--- src/rtl/mux4_rr_arbiter.sv ---
// Round-robin arbiter that owns the select lines of a 4:1 mux.
// Grants are registered one-hot, with a bounded hold under contention.
module mux4_rr_arbiter #(
  parameter int MAX_HOLD = 8
) (
  input  logic       clk,
  input  logic       rst_n,
  input  logic [3:0] req,
  output logic [3:0] grant,
  output logic       sel_1,
  output logic       sel_2,
  output logic       busy
);

  localparam int CW = $clog2(MAX_HOLD + 1);
  localparam logic [CW-1:0] HOLD_LIM = CW'(MAX_HOLD - 1);

  typedef enum logic {
    IDLE,
    OWNED
  } state_t;

  state_t        state_q;
  state_t        state_d;
  logic [1:0]    owner_q;
  logic [1:0]    owner_d;
  logic [1:0]    last_q;
  logic [1:0]    last_d;
  logic [CW-1:0] hold_q;
  logic [CW-1:0] hold_d;
  logic [3:0]    grant_q;
  logic [3:0]    grant_d;
  logic          busy_q;
  logic          busy_d;

  logic [3:0]    own_mask;
  logic [3:0]    others;
  logic          own_req;
  logic          at_lim;
  logic          any_req;
  logic          any_oth;
  logic [1:0]    win_all;
  logic [1:0]    win_oth;

  function automatic logic [3:0] onehot(
    input logic [1:0] idx
  );
    logic [3:0] v;
    v = 4'b0000;
    v[idx] = 1'b1;
    return v;
  endfunction

  // First set bit scanning upward from last+1, wrapping 3 -> 0.
  function automatic logic [1:0] rr_pick(
    input logic [3:0] r,
    input logic [1:0] last
  );
    logic [1:0] idx;
    logic [1:0] win;
    logic       found;
    win   = last;
    found = 1'b0;
    for (int k = 1; k <= 4; k++) begin
      idx = last + 2'(k);
      if (!found && r[idx]) begin
        win   = idx;
        found = 1'b1;
      end
    end
    return win;
  endfunction

  assign own_mask = onehot(owner_q);
  assign own_req  = |(req & own_mask);
  assign others   = req & ~own_mask;
  assign at_lim   = (hold_q == HOLD_LIM);
  assign any_req  = |req;
  assign any_oth  = |others;
  assign win_all  = rr_pick(req, last_q);
  assign win_oth  = rr_pick(others, last_q);

  always_ff @(posedge clk) begin
    if (!rst_n) begin
      state_q <= IDLE;
      owner_q <= 2'd0;
      last_q  <= 2'd3;
      hold_q  <= '0;
      grant_q <= 4'b0000;
      busy_q  <= 1'b0;
    end else begin
      state_q <= state_d;
      owner_q <= owner_d;
      last_q  <= last_d;
      hold_q  <= hold_d;
      grant_q <= grant_d;
      busy_q  <= busy_d;
    end
  end

  always_comb begin
    state_d = state_q;
    owner_d = owner_q;
    last_d  = last_q;
    hold_d  = hold_q;
    grant_d = grant_q;
    busy_d  = busy_q;
    unique case (state_q)
      IDLE: begin
        if (any_req) begin
          state_d = OWNED;
          owner_d = win_all;
          last_d  = win_all;
          hold_d  = '0;
          grant_d = onehot(win_all);
          busy_d  = 1'b1;
        end
      end
      OWNED: begin
        unique case (1'b1)
          (!own_req && any_req): begin
            owner_d = win_all;
            last_d  = win_all;
            hold_d  = '0;
            grant_d = onehot(win_all);
            busy_d  = 1'b1;
          end
          (!own_req && !any_req): begin
            state_d = IDLE;
            hold_d  = '0;
            grant_d = 4'b0000;
            busy_d  = 1'b0;
          end
          (own_req && at_lim && any_oth): begin
            owner_d = win_oth;
            last_d  = win_oth;
            hold_d  = '0;
            grant_d = onehot(win_oth);
            busy_d  = 1'b1;
          end
          default: begin
            // Saturates at the limit so a late contender rotates at once.
            if (!at_lim) hold_d = hold_q + 1'b1;
          end
        endcase
      end
      default: begin
        state_d = IDLE;
        grant_d = 4'b0000;
        busy_d  = 1'b0;
      end
    endcase
  end

  assign grant = grant_q;
  assign sel_1 = owner_q[0];
  assign sel_2 = owner_q[1];
  assign busy  = busy_q;

`ifndef SYNTHESIS
  a_onehot: assert property (
    @(posedge clk) disable iff (!rst_n)
    $onehot0(grant)
  );

  a_busy: assert property (
    @(posedge clk) disable iff (!rst_n)
    busy == (grant != 4'b0000)
  );

  a_sel: assert property (
    @(posedge clk) disable iff (!rst_n)
    busy |-> (grant == onehot({sel_2, sel_1}))
  );
`endif

endmodule

--- config.mk ---
export PLATFORM = ihp-sg13g2
export DESIGN_NAME = mux4_rr_arbiter
export DESIGN_NICKNAME = d
export VERILOG_FILES = /design/src/rtl/mux4_rr_arbiter.sv
export SDC_FILE = /design/constraint.sdc
export NUM_CORES = 1
export LEC_CHECK = 0
export BUFFER_PORTS_ARGS = -buffer_cell sg13g2_buf_2
export CORE_UTILIZATION = 45
export CTS_CLUSTER_SIZE = 8
export DETAILED_ROUTE_END_ITERATION = 8
export PLACE_DENSITY = 0.69
export SYNTH_ARGS = -nofsm -noshare
export SYNTH_HDL_FRONTEND = slang
export SYNTH_SLANG_ARGS = --single-unit
export TNS_END_PERCENT = 10
--- constraint.sdc ---
create_clock -name clk -period 2.5 [get_ports clk]
set_clock_uncertainty 0.05 [all_clocks]
set_input_delay 0.125 -clock clk [delete_from_list [all_inputs] [get_ports clk]]
set_output_delay 0.125 -clock clk [all_outputs]
set_load 0.02 [all_outputs]
--- ihp-sg13g2_excerpts/config.mk ---
# From ihp-sg13g2/config.mk (excerpt)
# A value set with ?= is a default, which the design's own settings replace.
export DONT_USE_CELLS += \
sg13g2_lgcp_1 \
sg13g2_sighold \
sg13g2_slgcp_1 \
sg13g2_dfrbp_2
export CORE_MARGIN ?= 17.5
export PLACE_DENSITY ?= 0.65
export MIN_ROUTING_LAYER    ?= Metal2
export MAX_ROUTING_LAYER    ?= Metal5
--- ihp-sg13g2_excerpts/tech.lef ---
# From ihp-sg13g2/lef/sg13g2_tech.lef (excerpt)
LAYER Metal2
  TYPE ROUTING ;
  DIRECTION VERTICAL ;
  PITCH 0.48 ;
  WIDTH 0.20 ;
END Metal2
LAYER Metal3
  TYPE ROUTING ;
  DIRECTION HORIZONTAL ;
  PITCH 0.42 ;
  WIDTH 0.20 ;
END Metal3
LAYER Metal4
  TYPE ROUTING ;
  DIRECTION VERTICAL ;
  PITCH 0.48 ;
  WIDTH 0.20 ;
END Metal4
LAYER Metal5
  TYPE ROUTING ;
  DIRECTION HORIZONTAL ;
  PITCH 0.42 ;
  WIDTH 0.20 ;
END Metal5
# From ihp-sg13g2/lef/sg13g2_stdcell.lef (excerpt)
SITE CoreSite
  CLASS CORE ;
  SIZE 0.48 BY 3.78 ;
END CoreSite
--- ihp-sg13g2_excerpts/setRC.tcl ---
# From ihp-sg13g2/setRC.tcl (excerpt)
# kohm/um and pF/um, for estimates until the routed wires are extracted.
set_layer_rc -layer Metal2 -resistance 2.53519E-03 -capacitance 1.69121E-04
set_layer_rc -layer Metal3 -resistance 1.54329E-03 -capacitance 1.82832E-04
set_layer_rc -layer Metal4 -resistance 6.31424E-04 -capacitance 1.66454E-04
set_layer_rc -layer Metal5 -resistance 6.84051E-04 -capacitance 8.57431E-05
set_wire_rc -signal -resistance 2.07259E-03 -capacitance 1.73072E-04
set_wire_rc -clock -resistance 2.48603E-03 -capacitance 1.44812E-04
--- ihp-sg13g2_excerpts/cells.lib ---
/* An excerpt, not the whole library; the values are those that the flow read. Cells: for some kinds
   of gate, the type with the most total area after synthesis (run 1). Some cells of the worst setup
   path after layout (run 1) are included. Some of that path's arcs have their delay table, in full.
   Everything else is left out. */
/* ihp-sg13g2/lib/sg13g2_stdcell_typ_1p20V_25C.lib */
library (sg13g2_stdcell_typ_1p20V_25C) {
  delay_model : table_lookup;
  capacitive_load_unit (1,pf);
  leakage_power_unit : "1pW";
  time_unit : "1ns";
  voltage_unit : "1V";
  nom_temperature : 25;
  nom_voltage : 1.2;
  operating_conditions (sg13g2_stdcell_typ_1p20V_25C) {
    process : 1;
    temperature : 25;
    voltage : 1.2;
  }
  lu_table_template (TIMING_DELAY_7x7ds1) {
    variable_1 : input_net_transition;
    variable_2 : total_output_net_capacitance;
  }
  cell (sg13g2_a21oi_1) {
    area : 9.072;
    cell_leakage_power : 114.477;
    pin (Y) {
      direction : "output";
      function : "!((A1*A2)+B1)";
    }
    pin (A1) {
      direction : "input";
      capacitance : 0.00301392;
    }
    pin (A2) {
      direction : "input";
      capacitance : 0.00304949;
    }
    pin (B1) {
      direction : "input";
      capacitance : 0.00287829;
    }
  }
  cell (sg13g2_buf_1) {
    area : 7.2576;
    pin (X) {
      direction : "output";
      function : "A";
      timing () {
        related_pin : "A";
        timing_sense : positive_unate;
        timing_type : combinational;
        cell_rise (TIMING_DELAY_7x7ds1) {
          index_1 ("0.0186, 0.0966, 0.174, 0.3294, 0.6408, 1.263, 2.5074");
          index_2 ("0.001, 0.0234, 0.039, 0.0648, 0.108, 0.18, 0.3");
          values ( \
            "0.0497009, 0.115315, 0.158891, 0.230819, 0.350969, 0.551218, 0.884669", \
            "0.0829743, 0.149228, 0.192875, 0.26469, 0.385024, 0.585176, 0.91895", \
            "0.103788, 0.170779, 0.214343, 0.286279, 0.406452, 0.606907, 0.940268", \
            "0.132908, 0.202704, 0.246186, 0.317797, 0.437829, 0.63809, 0.971759", \
            "0.172056, 0.249008, 0.292117, 0.363637, 0.483223, 0.683356, 1.01661", \
            "0.224761, 0.315172, 0.358203, 0.429152, 0.5489, 0.747993, 1.08054", \
            "0.295565, 0.406667, 0.45348, 0.525325, 0.64542, 0.845755, 1.1786" \
          );
        }
      }
    }
    pin (A) {
      direction : "input";
      capacitance : 0.00226339;
    }
  }
  cell (sg13g2_dfrbpq_1) {
    area : 48.9888;
    cell_leakage_power : 510.516;
    pin (Q) {
      direction : "output";
      function : "IQ";
    }
    pin (CLK) {
      direction : "input";
      capacitance : 0.00276968;
    }
    pin (D) {
      direction : "input";
      capacitance : 0.00141962;
    }
    pin (RESET_B) {
      direction : "input";
      capacitance : 0.00508666;
    }
    ff (IQ,IQN) {
      clear : "RESET_B'";
      clocked_on : "CLK";
      next_state : "D";
    }
  }
  cell (sg13g2_nor2_1) {
    area : 7.2576;
    cell_leakage_power : 82.9235;
    pin (Y) {
      direction : "output";
      function : "!(A+B)";
      timing () {
        related_pin : "A";
        timing_sense : negative_unate;
        timing_type : combinational;
        cell_fall (TIMING_DELAY_7x7ds1) {
          index_1 ("0.0186, 0.0966, 0.174, 0.3294, 0.6408, 1.263, 2.5074");
          index_2 ("0.001, 0.0234, 0.039, 0.0648, 0.108, 0.18, 0.3");
          values ( \
            "0.025147, 0.0766595, 0.111257, 0.168277, 0.263659, 0.422567, 0.687349", \
            "0.0514367, 0.123247, 0.160424, 0.218452, 0.313842, 0.472716, 0.7375", \
            "0.0665129, 0.158645, 0.202051, 0.265063, 0.362905, 0.521918, 0.786488", \
            "0.0866908, 0.21205, 0.267323, 0.343777, 0.45335, 0.618683, 0.883989", \
            "0.113926, 0.290583, 0.365769, 0.466, 0.602317, 0.793894, 1.07699", \
            "0.148626, 0.400171, 0.507214, 0.64446, 0.829718, 1.07396, 1.41199", \
            "0.191444, 0.541828, 0.697173, 0.897456, 1.15292, 1.49153, 1.93182" \
          );
        }
      }
    }
    pin (A) {
      direction : "input";
      capacitance : 0.00304068;
    }
    pin (B) {
      direction : "input";
      capacitance : 0.00291906;
    }
  }
  cell (sg13g2_o21ai_1) {
    area : 9.072;
    cell_leakage_power : 126.64;
    pin (Y) {
      direction : "output";
      function : "!((A1+A2)*B1)";
    }
    pin (A1) {
      direction : "input";
      capacitance : 0.00337155;
    }
    pin (A2) {
      direction : "input";
      capacitance : 0.0033406;
    }
    pin (B1) {
      direction : "input";
      capacitance : 0.00320963;
    }
  }
  cell (sg13g2_xnor2_1) {
    area : 14.5152;
    pin (Y) {
      direction : "output";
      function : "!(A^B)";
      timing () {
        related_pin : "A";
        timing_sense : non_unate;
        timing_type : combinational;
        cell_fall (TIMING_DELAY_7x7ds1) {
          index_1 ("0.0186, 0.0966, 0.174, 0.3294, 0.6408, 1.263, 2.5074");
          index_2 ("0.001, 0.0234, 0.039, 0.0648, 0.108, 0.18, 0.3");
          values ( \
            "0.0484446, 0.143705, 0.208369, 0.315082, 0.493501, 0.790725, 1.28599", \
            "0.0771565, 0.180533, 0.245791, 0.352727, 0.531286, 0.828727, 1.32394", \
            "0.0959418, 0.212407, 0.280224, 0.388321, 0.567113, 0.86474, 1.36094", \
            "0.121883, 0.265173, 0.340749, 0.455482, 0.637752, 0.935898, 1.43133", \
            "0.155637, 0.347975, 0.440099, 0.571461, 0.76965, 1.07788, 1.57575", \
            "0.196642, 0.470174, 0.590158, 0.755653, 0.989255, 1.33343, 1.85695", \
            "0.25427, 0.635361, 0.806141, 1.02867, 1.32892, 1.74617, 2.34417" \
          );
        }
      }
    }
    pin (A) {
      direction : "input";
      capacitance : 0.00562179;
    }
    pin (B) {
      direction : "input";
      capacitance : 0.00508831;
    }
  }
}
# Word level (Yosys, flattened, before mapping)
# Index checks and enable logic that the tools add are counted.
# totals
regBits,14
output_inout_bits,7
input_bits,6
wordCells,112
# op_classes
muxes,52
n_lt_le_gt_ge,10
reduce_logical,30
bitwise,4
addsub,4
n_eq_ne,6
# ops
op,n
$lt 2x3->1 const B,7
$mux 1,20
$mux 2,9
$bmux 1 s2,8
$mux 4,4
$pmux 4 s2,2
$logic_and 1x1->1,13
$pmux 4 s3,1
$reduce_or 4->1,3
$and 4x4->4,2
$logic_not 1->1,8
$pmux 2 s2,2
$reduce_and 2->1,4
$demux 1 s2,3
$ge 2x1->1 const B,3
$pmux 1 s2,3
$add 2x2->2 const B,2
$add 4x1->4 const B,1
$eq 4x3->1 const B,1
$ne 4x1->1 const B,1
$not 4->4,1
$ne 3x1->1 const B,1
$ne 3x2->1 const B,1
$ne 3x3->1 const B,1
5 further kinds,5

# Longest topological paths before layout
# Gate-level depths: netlist (run 1).
# depth
word_depth,24
ltp_mapped,8
ltp_nobuf,6

# Least setup slack after synthesis (run 1)
# No wires, ideal clock.
# synth_timing
path_kind,reg2reg
from,register owner_q[0]
to,"register grant_q[0], in the netlist grant[0]"
setup_ns,0.124
path_stages_with_launch,8
synth_period_minus_slack_ns,1.475
t_arrival_ns,1.301
n_path_buf,1
slack_ns,1.025
path_cell_list,dfrbpq_1 buf_16 xnor2_1 a221oi_1 nor2_1 a221oi_1 nand4_1 a21oi_1
# synth_between
elab_chain_len,24
word_cells_on_any_way,45
# synth_lines
element,line,source
start: declaration,25,logic [1:0] owner_q;
start signal: assignment,93,owner_q <= owner_d;
$lt 2x3->1 (implied by the code) or $ge 2x1->1 (tied branches),50,v[idx] = 1'b1;
$logic_and 1x1->1 (implied by the code),50,
$mux 1 (implied by the code),50,
$demux 1 s2 (*),50,
$not 4->4,76,assign others = req & ~own_mask;
$and 4x4->4,76,
$bmux 1 s2,66,if (!found && r[idx]) begin
$mux 1 (implied by the code),66,
[8 not listed],-,
$logic_and 1x1->1,66,
$mux 2,66,
$lt 2x3->1 (implied by the code) or $ge 2x1->1 (tied branches),50,
$logic_and 1x1->1 (implied by the code),50,
$mux 1 (implied by the code),50,
$demux 1 s2,50,
$pmux 4 s3,120,unique case (1'b1)
$pmux 4 s2,108,unique case (state_q)
end signal: assignment,96,grant_q <= grant_d;
end: declaration,31,logic [3:0] grant_q;
# Every way passes the cells marked *; elsewhere a longest branch is shown, timed or not. The select of a mux whose other input is x is not followed.
# A chain may end at the register's enable or synchronous reset.

# Worst setup path in the final report (run 1)
# layout_timing
from,register last_q[0]
to,"register grant_q[2], in the netlist grant[2]"
# layout_between
elab_chain_len,19
word_cells_on_any_way,58
# layout_lines
element,line,source
start: declaration,27,logic [1:0] last_q;
start signal: assignment,94,last_q <= last_d;
$add 2x1->2,65,idx = last + 2'(k);
$bmux 1 s2,66,
$mux 1 (implied by the code),66,
$mux 1,66,
$logic_not 1->1,66,
$logic_and 1x1->1,66,
$mux 1,66,
$logic_not 1->1,66,
[3 not listed],-,
$logic_and 1x1->1,66,
$mux 2,66,
$lt 2x3->1 (implied by the code) or $ge 2x1->1 (tied branches),50,
$logic_and 1x1->1 (implied by the code),50,
$mux 1 (implied by the code),50,
$demux 1 s2,50,
$pmux 4 s3 or $mux 4 (tied branches),"120, 110",
$pmux 4 s2 (*),108,
# Marked as above.

# The excerpt's cells in the synthesized netlist (run 1)
# synth_cell_usage
cell_type,n,area_um2
dfrbpq_1,14,685.8
a21oi_1,22,199.6
o21ai_1,20,181.4
nor2_1,13,94.3
buf_1,8,58.1
xnor2_1,1,14.5
other types (23),86,954.2
all cells,164,2188.0

# Worst setup path after layout (run 1), arc by arc
# Extracted parasitics: loads include the wires, and delays are computed at the effective capacitance, not at the whole load.
# layout_path_start
path_kind,reg2reg
launch_clk_at_ns,0.1849
# layout_arcs
cell_type,arc,edge_in_out,input_wire_delay_ns,input_transition_ns,load_pF,arc_delay_ns
dfrbpq_1,CLK->Q,rise->rise,0.0000,0.0859,0.0310,0.2754
buf_1,A->X,rise->rise,0.0005,0.1315,0.0377,0.1987
xnor2_1,A->Y,rise->fall,0.0002,0.1590,0.0216,0.1965
a221oi_1,A2->Y,fall->rise,0.0004,0.1529,0.0234,0.3670
nor2_1,A->Y,rise->fall,0.0004,0.3467,0.0076,0.1262
a221oi_1,B2->Y,fall->rise,0.0001,0.0874,0.0176,0.2814
nand4_1,C->Y,rise->fall,0.0002,0.2761,0.0059,0.1844
a21oi_1,A2->Y,fall->rise,0.0000,0.1201,0.0044,0.1096
# layout_path_end
t_arrival_ns,1.9260
required_time_ns,2.5155
slack_ns,0.5895

==> results by stage, run 1 <==
CTS:
- Clock-pin slew was measured on the worst setup and hold paths at 90 ps.
- The number of clock sinks is 14.
- The root buffer selected by CTS is buf_2.
- The clock passes through at most 2 buffers.
- The clock insertion delay at the later pin of the skew report is 180 ps.
- For this design, the CTS-stage hold fixing added 0 buffers.
- The number of gates resized after CTS was 0.
- Post-CTS timing repair inserted 0 buffers for setup.
- The TritonCTS clock tree is built.
- In this run the number of H-tree levels came out at 1.
- The number of buffers inserted during clock tree synthesis is 3.

Place:
- Buffers placed on the I/O ports in this run total 12.
- The congestion estimate from routability-driven global placement came to between 0.5 and 0.6.
- Summed over all nets, the half-perimeter wirelength after detailed placement is roughly 3500 µm.
- After detailed placement, the total cell area comes to approximately 0.0023 mm².

Setup path:
- The biggest cell delay along the critical path is ~370 ps.
- The cell with the largest stage delay on the worst path is a221oi_1.
- Data on the critical path is required at its endpoint by 2520 ps.
- The highest net fanout along the worst path is 8.
- STA classifies the critical path startpoint as a register.
- Walking the worst path, the cells encountered are buf_1, xnor2_1, a221oi_1, nor2_1, a221oi_1, nand4_1, a21oi_1.
- Among the stages of the critical path, the cell type that occurs most often is a221oi_1.
- The critical path start-end classification is register to register.
- For the worst setup path, the data arrival time is a little under 2000 ps.
- The type of destination of the critical path is a register.

Layout:
- With fillers left out, the area of the finished cells amounts to 0.00237 mm².
- The area of the multi-input gates is roughly 0.0014 mm².
- The register area is 686 µm².
- Leaving out fill and tap cells, the most frequent cell in the layout is a21oi_1.
- Cells with a size suffix above 1 make up a little under a tenth of the layout.
- The area growth from synthesis to layout is 8.46%.
- In the layout the commonest cells are a21oi_1, o21ai_1, buf_2.
- The number of diodes added for antenna fixing is 0.
- The layout has between 300 and 400 filler cells.
- The net count of the finished layout is 199.

Detailed routing:
- The final layout contains routed wiring with a total length of 4380 µm.
- Dividing the detail-routed via count by the number of cells gives 6.73.
- In the routed design, unresolved DRC markers number 0.
- The violation count after the first detailed-routing iteration is 56.
- The pre-antenna-repair detailed-routing pass consisted of 4 iterations.
- Dividing the detail-routed wire length by the instance count gives ~23 µm.
- The detailed router placed 1286 vias in this run.
- The number of nets with antenna violations after routing is 0.

GRT:
- The first global-routing pass estimated approximately 7400 µm of wire.
- Global routing consumed, over all layers together, ~6% of the routing resources.
- Entering global routing, the biggest net connects 9 pins.
- The total overflow left after global routing is 0.
- The initial antenna violation count is 0.
- The number of global-route vias before repair is around 1300.

STA:
- Derived from the worst setup path, the maximum achievable clock frequency is around 520 MHz.
- The final period utilization is ~76%.
- The final period demand of the worst path is roughly 1900 ps.
- Setup violations remaining at the end of the flow were counted as 0.
- The number of slew-limit violations in the final report is 0.
- Setup repair after global routing left no endpoint under its margin.
- The headroom to the max-slew limit is between 80 and 90%.
- Setup total negative slack on the finished layout was measured at 0 ps.
- The number of max-fanout violations in the final report is 0.
- The tightest hold path in the finished design has a slack of between 90 and 100 ps.
- The total count of hold-check failures in the final report is 0.
- For the pin with the worst max-slew slack, the measured transition is between 300 and 400 ps.

Die:
- Tap insertion was completed with 0 tapcells.
- The die width is approximately 100 µm.
- Once the floorplan was initialized, standard cells occupied ~47% of the core.
- The vertical die dimension is between 100 and 150 µm.
- After floorplanning, the core was sized to cover approximately 0.0047 mm².
- The die covers ~0.011 mm².
- For this design the top-level I/O count stands at 13.
- The initialized floorplan defines 18 standard-cell rows.

Min path:
- The worst hold path class is primary input to register.

Yosys:
- The fraction of the yosys area taken by sequential cells is around a third.
- For this run, the number of Yosys warnings is 1.
- The distinct cell type count of the synthesized netlist is 29.
- The cell area after synthesis is around 0.0022 mm².
- The compound-cell area share of the yosys netlist is between 20 and 25%.
- The gate count after technology mapping is 164.
- The combinational family with the most area after synthesis is simple AND/OR/NAND/NOR gates.
- After Yosys synthesis, and, or, nand and nor cells account for between 30% and 40% of the synthesized area.
- The xor-xnor portion of the synthesized cell area is ~1.3%.
- The share of synthesized area spent on multiplexers is approximately 5.1%.
- Dividing the synthesized area by the synthesized cell count gives 13.3 µm².
- The synthesis-stage register bit count is 14.

Flow run:
- Max-cap violations in this run came to 0.

Power:
- In this run the power density over the cells is 268 mW/mm².
- The maximum vdd drop is 1950 µV.
- The reported leakage power is ~150 nW.

Status:
- The flow ran to the end, and the final reports show no timing, DRC or antenna violations.
-- kinds of logic after synthesis --
group,Yosys count
other,1
XOR/XNOR,2
AND/OR/NAND/NOR,72
AO/OA/AOI/OAI,54
multiplexers,5
flip-flops,14
buffers and inverters,16
-- flip-flops by register name, summed over array words and instances, names as in the netlist --
register / cells
busy: 1
grant: 4
hold_q: 4
last_q: 2
owner_q: 2
state_q: 1
-- final cells by class --
| cell class | count | area share, % |
|---|---|---|
| multi-input cells | 133 | 57.0 |
| flip-flops and latches | 14 | 28.9 |
| repair buffers | 20 | 7.03 |
| tie cells | 14 | 4.28 |
| inverters | 7 | 1.61 |
| clock buffers | 3 | 1.15 |
-- power breakdown --
group          internal [mW]  total [mW]  switching, mW
clock network         0.0243      0.0708         0.0464
logic                 0.0848       0.222          0.137
registers              0.328       0.344         0.0159
total                  0.437       0.637          0.199
-- critical path, delay by kind of cell (launching register included) --
kind / cells / cell delay [ps]
and+or+nand+nor: 2 / 310
DFF: 1 / 280
buffers and inverters: 1 / 200
AOI/OAI and AO/OA: 3 / 760
xor gates and xnor gates: 1 / 200
-- synthesized netlist by cell type --
master	n	area, µm²
o21ai_1	20	181
a221oi_1	6	87.1
nand3_1	3	27.2
xor2_1	1	14.5
mux4_1	1	38.1
or2_1	5	45.4
a21o_1	2	25.4
and4_1	2	29.0
nor2b_1	6	54.4
nor4_2	2	43.5
buf_1	8	58.1
nand4_1	3	32.7
nand2b_1	9	81.6
mux2_1	4	72.6
nand2_1	10	72.6
nor4_1	5	54.4
a21oi_1	22	200
tiehi	1	7.26
inv_1	7	38.1
nor2_1	13	94.3
and3_1	2	25.4
or4_1	1	14.5
nor3_1	7	63.5
dfrbpq_1	14	686
and2_1	3	27.2
nor2_2	1	10.9
xnor2_1	1	14.5
a22oi_1	4	43.4
buf_16	1	45.4
-- per-stage QoR --
stage | utilization (%) | power, mW | setup WS, ps | cells
floorplan | - | 0.519 | 1020 | 177
global placement | 49.9 | 0.564 | 703 | 188
detailed placement | 49.9 | 0.568 | 667 | 188
CTS | 50.5 | 0.636 | 607 | 191
global route | 50.5 | 0.674 | 424 | 191
finish | 50.5 | 0.637 | 590 | 191
-- final timing paths --
path	depth (start not counted)	start	slack (ps)	endpoint
setup / recovery	7	last_q[0]	590	grant[2]
hold / removal	3	rst_n	90	grant[1]
setup reg to reg	7	last_q[0]	590	grant[2]
hold reg to reg	2	busy	270	busy
-- layer usage --
layer	vias up	wire length, µm	track usage, %
Metal3	38	1950	9.25
Metal2	598	2280	15.6
Metal5	-	0	0
Metal1	650	-	-
Metal4	0	149	0
Note: power is estimated with default switching activity, not from simulation.
==> inputs of run 2 (changes only) <==
- clock period: 2.5 -> 1.88 ns (I/O delays scaled with it)
==> results by stage, run 2 (synthesis gave the netlist of run 1 again) <==
Status:
- The run finished with clean final reports.

Die:
- The initial utilization of the core area, before any placement, comes to a little under half.
- The top-level I/O count is 13.
- The die is 105 µm tall.
- The floorplan step defined a die boundary enclosing 0.0110 mm².
- The site row count is 18.
- In this run the standard cell core region covers about 0.0047 mm².
- The die width is around 100 µm.
- Across the placement rows, the number of tap cells is 0.

Layout:
- The summed area of non-filler cells in the final layout is approximately 0.0024 mm².
- Excluding fillers, the count of instances in the completed layout stands at between 150 and 200.
- The commonest non-fill, non-tap cell in the layout is a21oi_1.
- The number of diodes added for antenna fixing is 0.
- The share of final-layout standard cells stronger than drive strength 1 is a little under a tenth.
- The library cells used most frequently in the layout, excluding fill and tap cells, are a21oi_1, o21ai_1, buf_2.
- Cells fill between 50 and 60% of the core in the end.
- The area growth from synthesis to layout is 8.79%.
- For this run, the post-layout net count is 200.

Detailed routing:
- Dividing the detail-routed wire length by the instance count gives approximately 23 µm.
- For this run, the detailed router's first-pass iteration total came to 4.
- The violation count after the first detailed-routing iteration is slightly below 90.
- In this run the remaining antenna-violating nets after routing total 0.
- The number of design rule violations left after detail routing is 0.
- The total detailed-routing wirelength is 4470 µm.
- The total vias in the final route is 1288.
- After detailed routing, the number of vias per cell comes to between 6 and 7.

CTS:
- For this design, the sink count on the clock tree is 14.
- Clock tree synthesis selected as its root buffer the cell buf_2.
- After clock tree synthesis, the setup repair step added 0 buffers.
- No sink is reached through more buffers than the 2 on the longest clock path.
- The number of buffers inserted during clock tree synthesis is 3.
- The clock insertion delay at the later pin of the skew report is between 150 and 200 ps.
- Hold repair after CTS inserted 0 buffers.
- TritonCTS built the clock tree.
- Clock-pin slew was measured on the worst setup and hold paths at 80 ps.
- Gates resized during post-CTS repair numbered 0.
- In this run the number of H-tree levels came out at 1.

STA:
- The final period demand of the worst path is roughly 1700 ps.
- For the pin with the worst max-slew slack, the measured transition is just under 400 ps.
- The total count of hold-check failures in the final report is 0.
- Across all hold checks on the routed design, the worst slack comes to ~62 ps.
- Setup repair after global routing left no endpoint under its margin.
- After layout, the worst path uses between 90% and 100% of the clock period.
- Setup violations remaining at the end of the flow were counted as 0.
- The number of slew-limit violations in the final report is 0.
- After layout, the worst setup slack is around 150 ps.
- The total negative setup slack is 0 ps.
- The maximum operating frequency is 577 MHz.
- The number of max-fanout violations in the final report is 0.
- Measured against its own limit, the worst slew margin works out to 84.3%.

Setup path:
- STA classifies the critical path startpoint as a register.
- The worst register-to-register path ends at grant[2].
- The internal reg-to-reg setup slack is approximately 150 ps.
- At the worst endpoint, the arrival time is roughly 1700 ps.
- The depth of the worst register-to-register path is 6.
- The beginning of the worst register-to-register path is owner_q[0].
- The critical path start-end classification is register to register.
- The worst path required time is 1880 ps.
- Along the worst path, the maximum fanout reaches 5.
- The most critical setup path has its startpoint at owner_q[0].
- STA classifies the critical path endpoint as a register.

Power:
- The net load switching power is roughly 260 µW.
- Power spread over the standard cell area amounts to between 300 and 400 mW/mm².
- The worst-case IR drop observed on VDD is around 1400 µV.
- The total power of the final layout is around 850 µW.
- The internal power is about 580 µW.
- The reported leakage power is 149 nW.
- The portion of total power attributed to the clock network is between 10 and 15%.
- Combinational logic is responsible for a little over a third of the overall power.
- Per report_power, the sequential group accounts for between 50% and 60% of the total.
- Net switching is 31.3% of the power.

Place:
- The cell total after placement is about 190.
- The worst slack at placement is 214 ps.
- The wire-length estimate of the detail-placed layout is ~3700 µm.
- The area of placed instances is 0.00235 mm².
- Input and output buffers added on the ports amount to 12.
- Routability-driven placement finished with a final weighted congestion of slightly below 0.5.

Min path:
- The cell depth of the worst hold path is 3.
- The worst hold path terminates at hold_q[1].
- The startpoint identified for the worst hold timing path is rst_n.
- The worst hold path class is primary input to register.

GRT:
- The pin count of the biggest net entering global routing is 9.
- The remaining global-route overflow is 0.
- The first global-routing pass estimated between 7000 and 8000 µm of wire.
- In the global route stage, overall resource usage came out at roughly 6.1%.
- The initial antenna violation count is 0.
- The number of global-route vias before repair is ~1300.

Flow run:
- The tool flagged a number of max-cap violations equal to 0.
run 2: how the worst max path moves through the flow:
stage,to,slack [ps]
2_1_floorplan,grant[0],400
3_3_place_gp,grant[2],300
3_5_place_dp,grant[2],210
4_1_cts,grant[2],180
5_1_grt,grant[2],2
6_report,grant[2],150
run 2: final cells by class:
class / count / area (µm²)
timing repair buffer: 21 / 174
tie: 14 / 102
multi-input combinational: 133 / 1350
sequential: 14 / 686
clock buffer: 3 / 27.2
fill: 300 / 2320
inverter: 7 / 38.1
run 2: worst max-delay path: stages (launching register included):
cell,delay [ps]
dfrbpq_1,260
xnor2_1,180
a221oi_1,400
nor2_1,140
a221oi_1,290
nand4_1,180
a21oi_1,110
run 2: power groups by stage:
stage                     Sequential, mW  Combinational [mW]  Clock (mW)
after detailed placement           0.466               0.290           0
after floorplan                    0.470               0.219           0
after CTS                          0.456               0.292      0.0991
after global placement             0.464               0.288           0
final                              0.456               0.297      0.0937
after global routing               0.458               0.328       0.112
run 2: per-layer routing:
metal | wire (µm) | track usage (%) | vias to the layer above | share of wire, %
Metal1 | - | - | 649 | -
Metal2 | 2250 | 15.4 | 601 | 50
Metal3 | 2010 | 9.62 | 38 | 45
Metal4 | 207 | 0 | 0 | 4.6
Metal5 | 0 | 0 | - | 0
==> inputs of run 3 (changes only) <==
- CORE_AREA: default -> 18 18 81 84
- CORE_UTILIZATION: 45 -> default
- DIE_AREA: default -> 0 0 99 102
- PLACE_DENSITY: 0.69 -> 0.82
==> results by stage, run 3 (synthesis gave the netlist of run 1 again) <==
Layout:
- Fill cells in the final layout number ~240.
- In the final layout, the multi-input gates occupy roughly 0.0014 mm².
- The share of final-layout standard cells stronger than drive strength 1 is 9.42%.
- The commonest non-fill, non-tap cell in the layout is a21oi_1.
- The utilization of the core after routing is 59.2%.
- The repair_antennas step left the layout with diodes totalling 0.
- The library cells used most frequently in the layout, excluding fill and tap cells, are a21oi_1, o21ai_1, buf_2.
- The area growth from synthesis to layout is 8.46%.
- The register area is ~690 µm².
- The net count of the finished layout is roughly 200.

STA:
- The total count of hold-check failures in the final report came to 0.
- The number of slew-limit violations in the final report is 0.
- The headroom to the max-slew limit is 85.7%.
- The worst path uses ~90% of the clock period.
- The total negative setup slack is 0 ps.
- Based on the critical path, the design can be clocked at up to ~600 MHz.
- The number of setup violations in the final report is 0.
- Setup repair after global routing left no endpoint under its margin.
- The final period demand of the worst path is 1660 ps.
- The number of max-fanout violations in the final report came to 0.
- For the pin with the worst max-slew slack, the measured transition is between 300 and 400 ps.

Detailed routing:
- The number of nets with antenna violations after routing is 0.
- Summed over all nets, wire length on Metal4 after detailed routing comes to about 320 µm.
- In the final routing, the length of wire on Metal2 measures 2390 µm.
- Dividing the detail-routed wire length by the instance count gives about 24 µm.
- The number of design rule violations left after detail routing is 0.
- The total vias in the final route is about 1300.
- Summed over all nets, wire length on Metal3 after detailed routing comes to roughly 1800 µm.
- The violation count after the first detailed-routing iteration is between 150 and 200.
- In the routed layout, each cell is associated on average with a via count of around 7.0.
- Wires add up to between 4000 and 5000 µm.
- For this run, the detailed router's first-pass iteration total came to 4.

Power:
- In this run the power spent charging and discharging nets is between 200 and 300 µW.
- Cell internal power was estimated by the tool at between 500 and 600 µW.
- For this design the ratio of total power to cell area is around 360 mW/mm².
- The proportion of power drawn by combinational gates is 35.2%.
- The clock network accounts for 11.0% of the total power.
- The reported leakage power is 109 nW.
- VDD sags by at most ~3000 µV.
- The sequential share of power is a little over half.
- Of the total power, the share spent switching nets is 31.4%.

Place:
- The number of buffers inserted by port buffering is 12.
- Summed over all nets, the half-perimeter wirelength after detailed placement is roughly 3700 µm.
- Routability-driven placement finished with a final weighted congestion of just under 0.5.

CTS:
- The number of setup buffers added after CTS is 0.
- The number of buffers inserted during clock tree synthesis is 3.
- Gates resized during post-CTS repair numbered 0.
- The TritonCTS clock tree is built.
- CTS built an H-tree with a depth of 1.
- The clock insertion delay at the later pin of the skew report is roughly 180 ps.
- The count of hold-fix buffers inserted at cts is 0.
- The clock passes through at most 2 buffers.
- CTS placed an instance of buf_2 at the clock tree root.
- Clock-pin slew was measured on the worst setup and hold paths at about 90 ps.
- The number of clock sinks is 14.

Min path:
- The worst hold path passes through 3 cells.
- The worst hold path startpoint is rst_n.
- The min-delay analysis places its worst path in the category primary input to register.
- The hold path endpoint is hold_q[1].

Die:
- The die area is roughly 0.01 mm².
- The effective utilization at floorplan is a little over half.
- The vertical die dimension is approximately 100 µm.
- The die width is just under 100 µm.
- In this run the count of I/O pins placed on the die edge is 13.
- The number of well taps is 0.
- The area of the placeable core is between 0.004 and 0.005 mm².
- In this run the core area contains 17 standard-cell rows.

Setup path:
- Of all nets on the critical path, the largest fanout is 8.
- The depth of the worst register-to-register path is 7.
- The data arrival time at the worst-slack endpoint is about 1700 ps.
- The worst setup path is of the register to register kind.
- Setup slack on the worst reg-to-reg path comes out at around 220 ps.
- The end of the worst register-to-register path is grant[0].
- The beginning of the worst register-to-register path is last_q[0].
- The type of element launching the critical path is a register.
- The worst setup path is captured at a register.
- STA puts the critical path data required time at ~1900 ps.

GRT:
- The pin count of the biggest net entering global routing is 9.
- Global routing used between 6 and 7% of the available tracks.
- The total overflow left after global routing is 0.
- The initial antenna violation count is 0.
- The first global-routing pass estimated 7680 µm of wire.
- The number of global-route vias before repair was approximately 1300.

Flow run:
- The number of violations of the max-capacitance limit is 0.

Status:
- The flow ran to the end, and the final reports show no timing, DRC or antenna violations.
run 3: changes by cell type in the layout (fill, tap and decap cells not counted), sizes merged:
cell,previous run,this run
buf,24,23
run 3: layer usage:
metal   GRT usage [%]  share of wire, %  up-vias
Metal1              -                 -      646
Metal2           18.3                52      637
Metal3           9.07                40       60
Metal4          0.188               7.0        0
Metal5              0                 0        -
run 3: final cells by class:
class	instances	share of cell area, %
Clock buffer	3	1.15
Inverter	7	1.61
Multi-Input combinational cell	133	57.0
Sequential cell	14	28.9
Tie cell	14	4.28
Timing Repair Buffer	20	7.03
run 3: metrics by stage:
stage               total power [mW]  instances  worst slack [ps]  area, µm²  hold WS (ps)
floorplan                      0.690        177               405       2280           230
global placement               0.748        188               281       2350           247
detailed placement             0.757        188               251       2350           258
CTS                            0.845        191               219       2370          57.2
global route                   0.901        191              51.7       2370          38.5
finish                         0.848        191               221       2370          68.6
run 3: worst max path at each step:
stage	start	end	slack (ps)	depth (start not counted)
2_1_floorplan	owner_q[0]	grant[0]	400	7
3_3_place_gp	last_q[0]	last_q[0]	280	7
3_5_place_dp	last_q[0]	grant[0]	250	7
4_1_cts	last_q[0]	grant[0]	220	7
5_1_grt	last_q[0]	grant[0]	50	7
6_report	last_q[0]	grant[0]	220	7
run 3: power groups by stage:
stage | registers [mW] | logic [mW] | clock network [mW]
after floorplan | 0.470 | 0.219 | 0
after global placement | 0.463 | 0.284 | 0
after detailed placement | 0.464 | 0.293 | 0
after CTS | 0.455 | 0.294 | 0.0959
after global routing | 0.457 | 0.332 | 0.112
final | 0.456 | 0.299 | 0.0931
run 3: worst max-delay path, stage by stage (launching register included):
cell and delay, ps:
dfrbpq_1 250, buf_1 180, nand2_1 70, a221oi_1 320, nor2_1 110, a221oi_1 290
nand4_1 170, a21oi_1 100
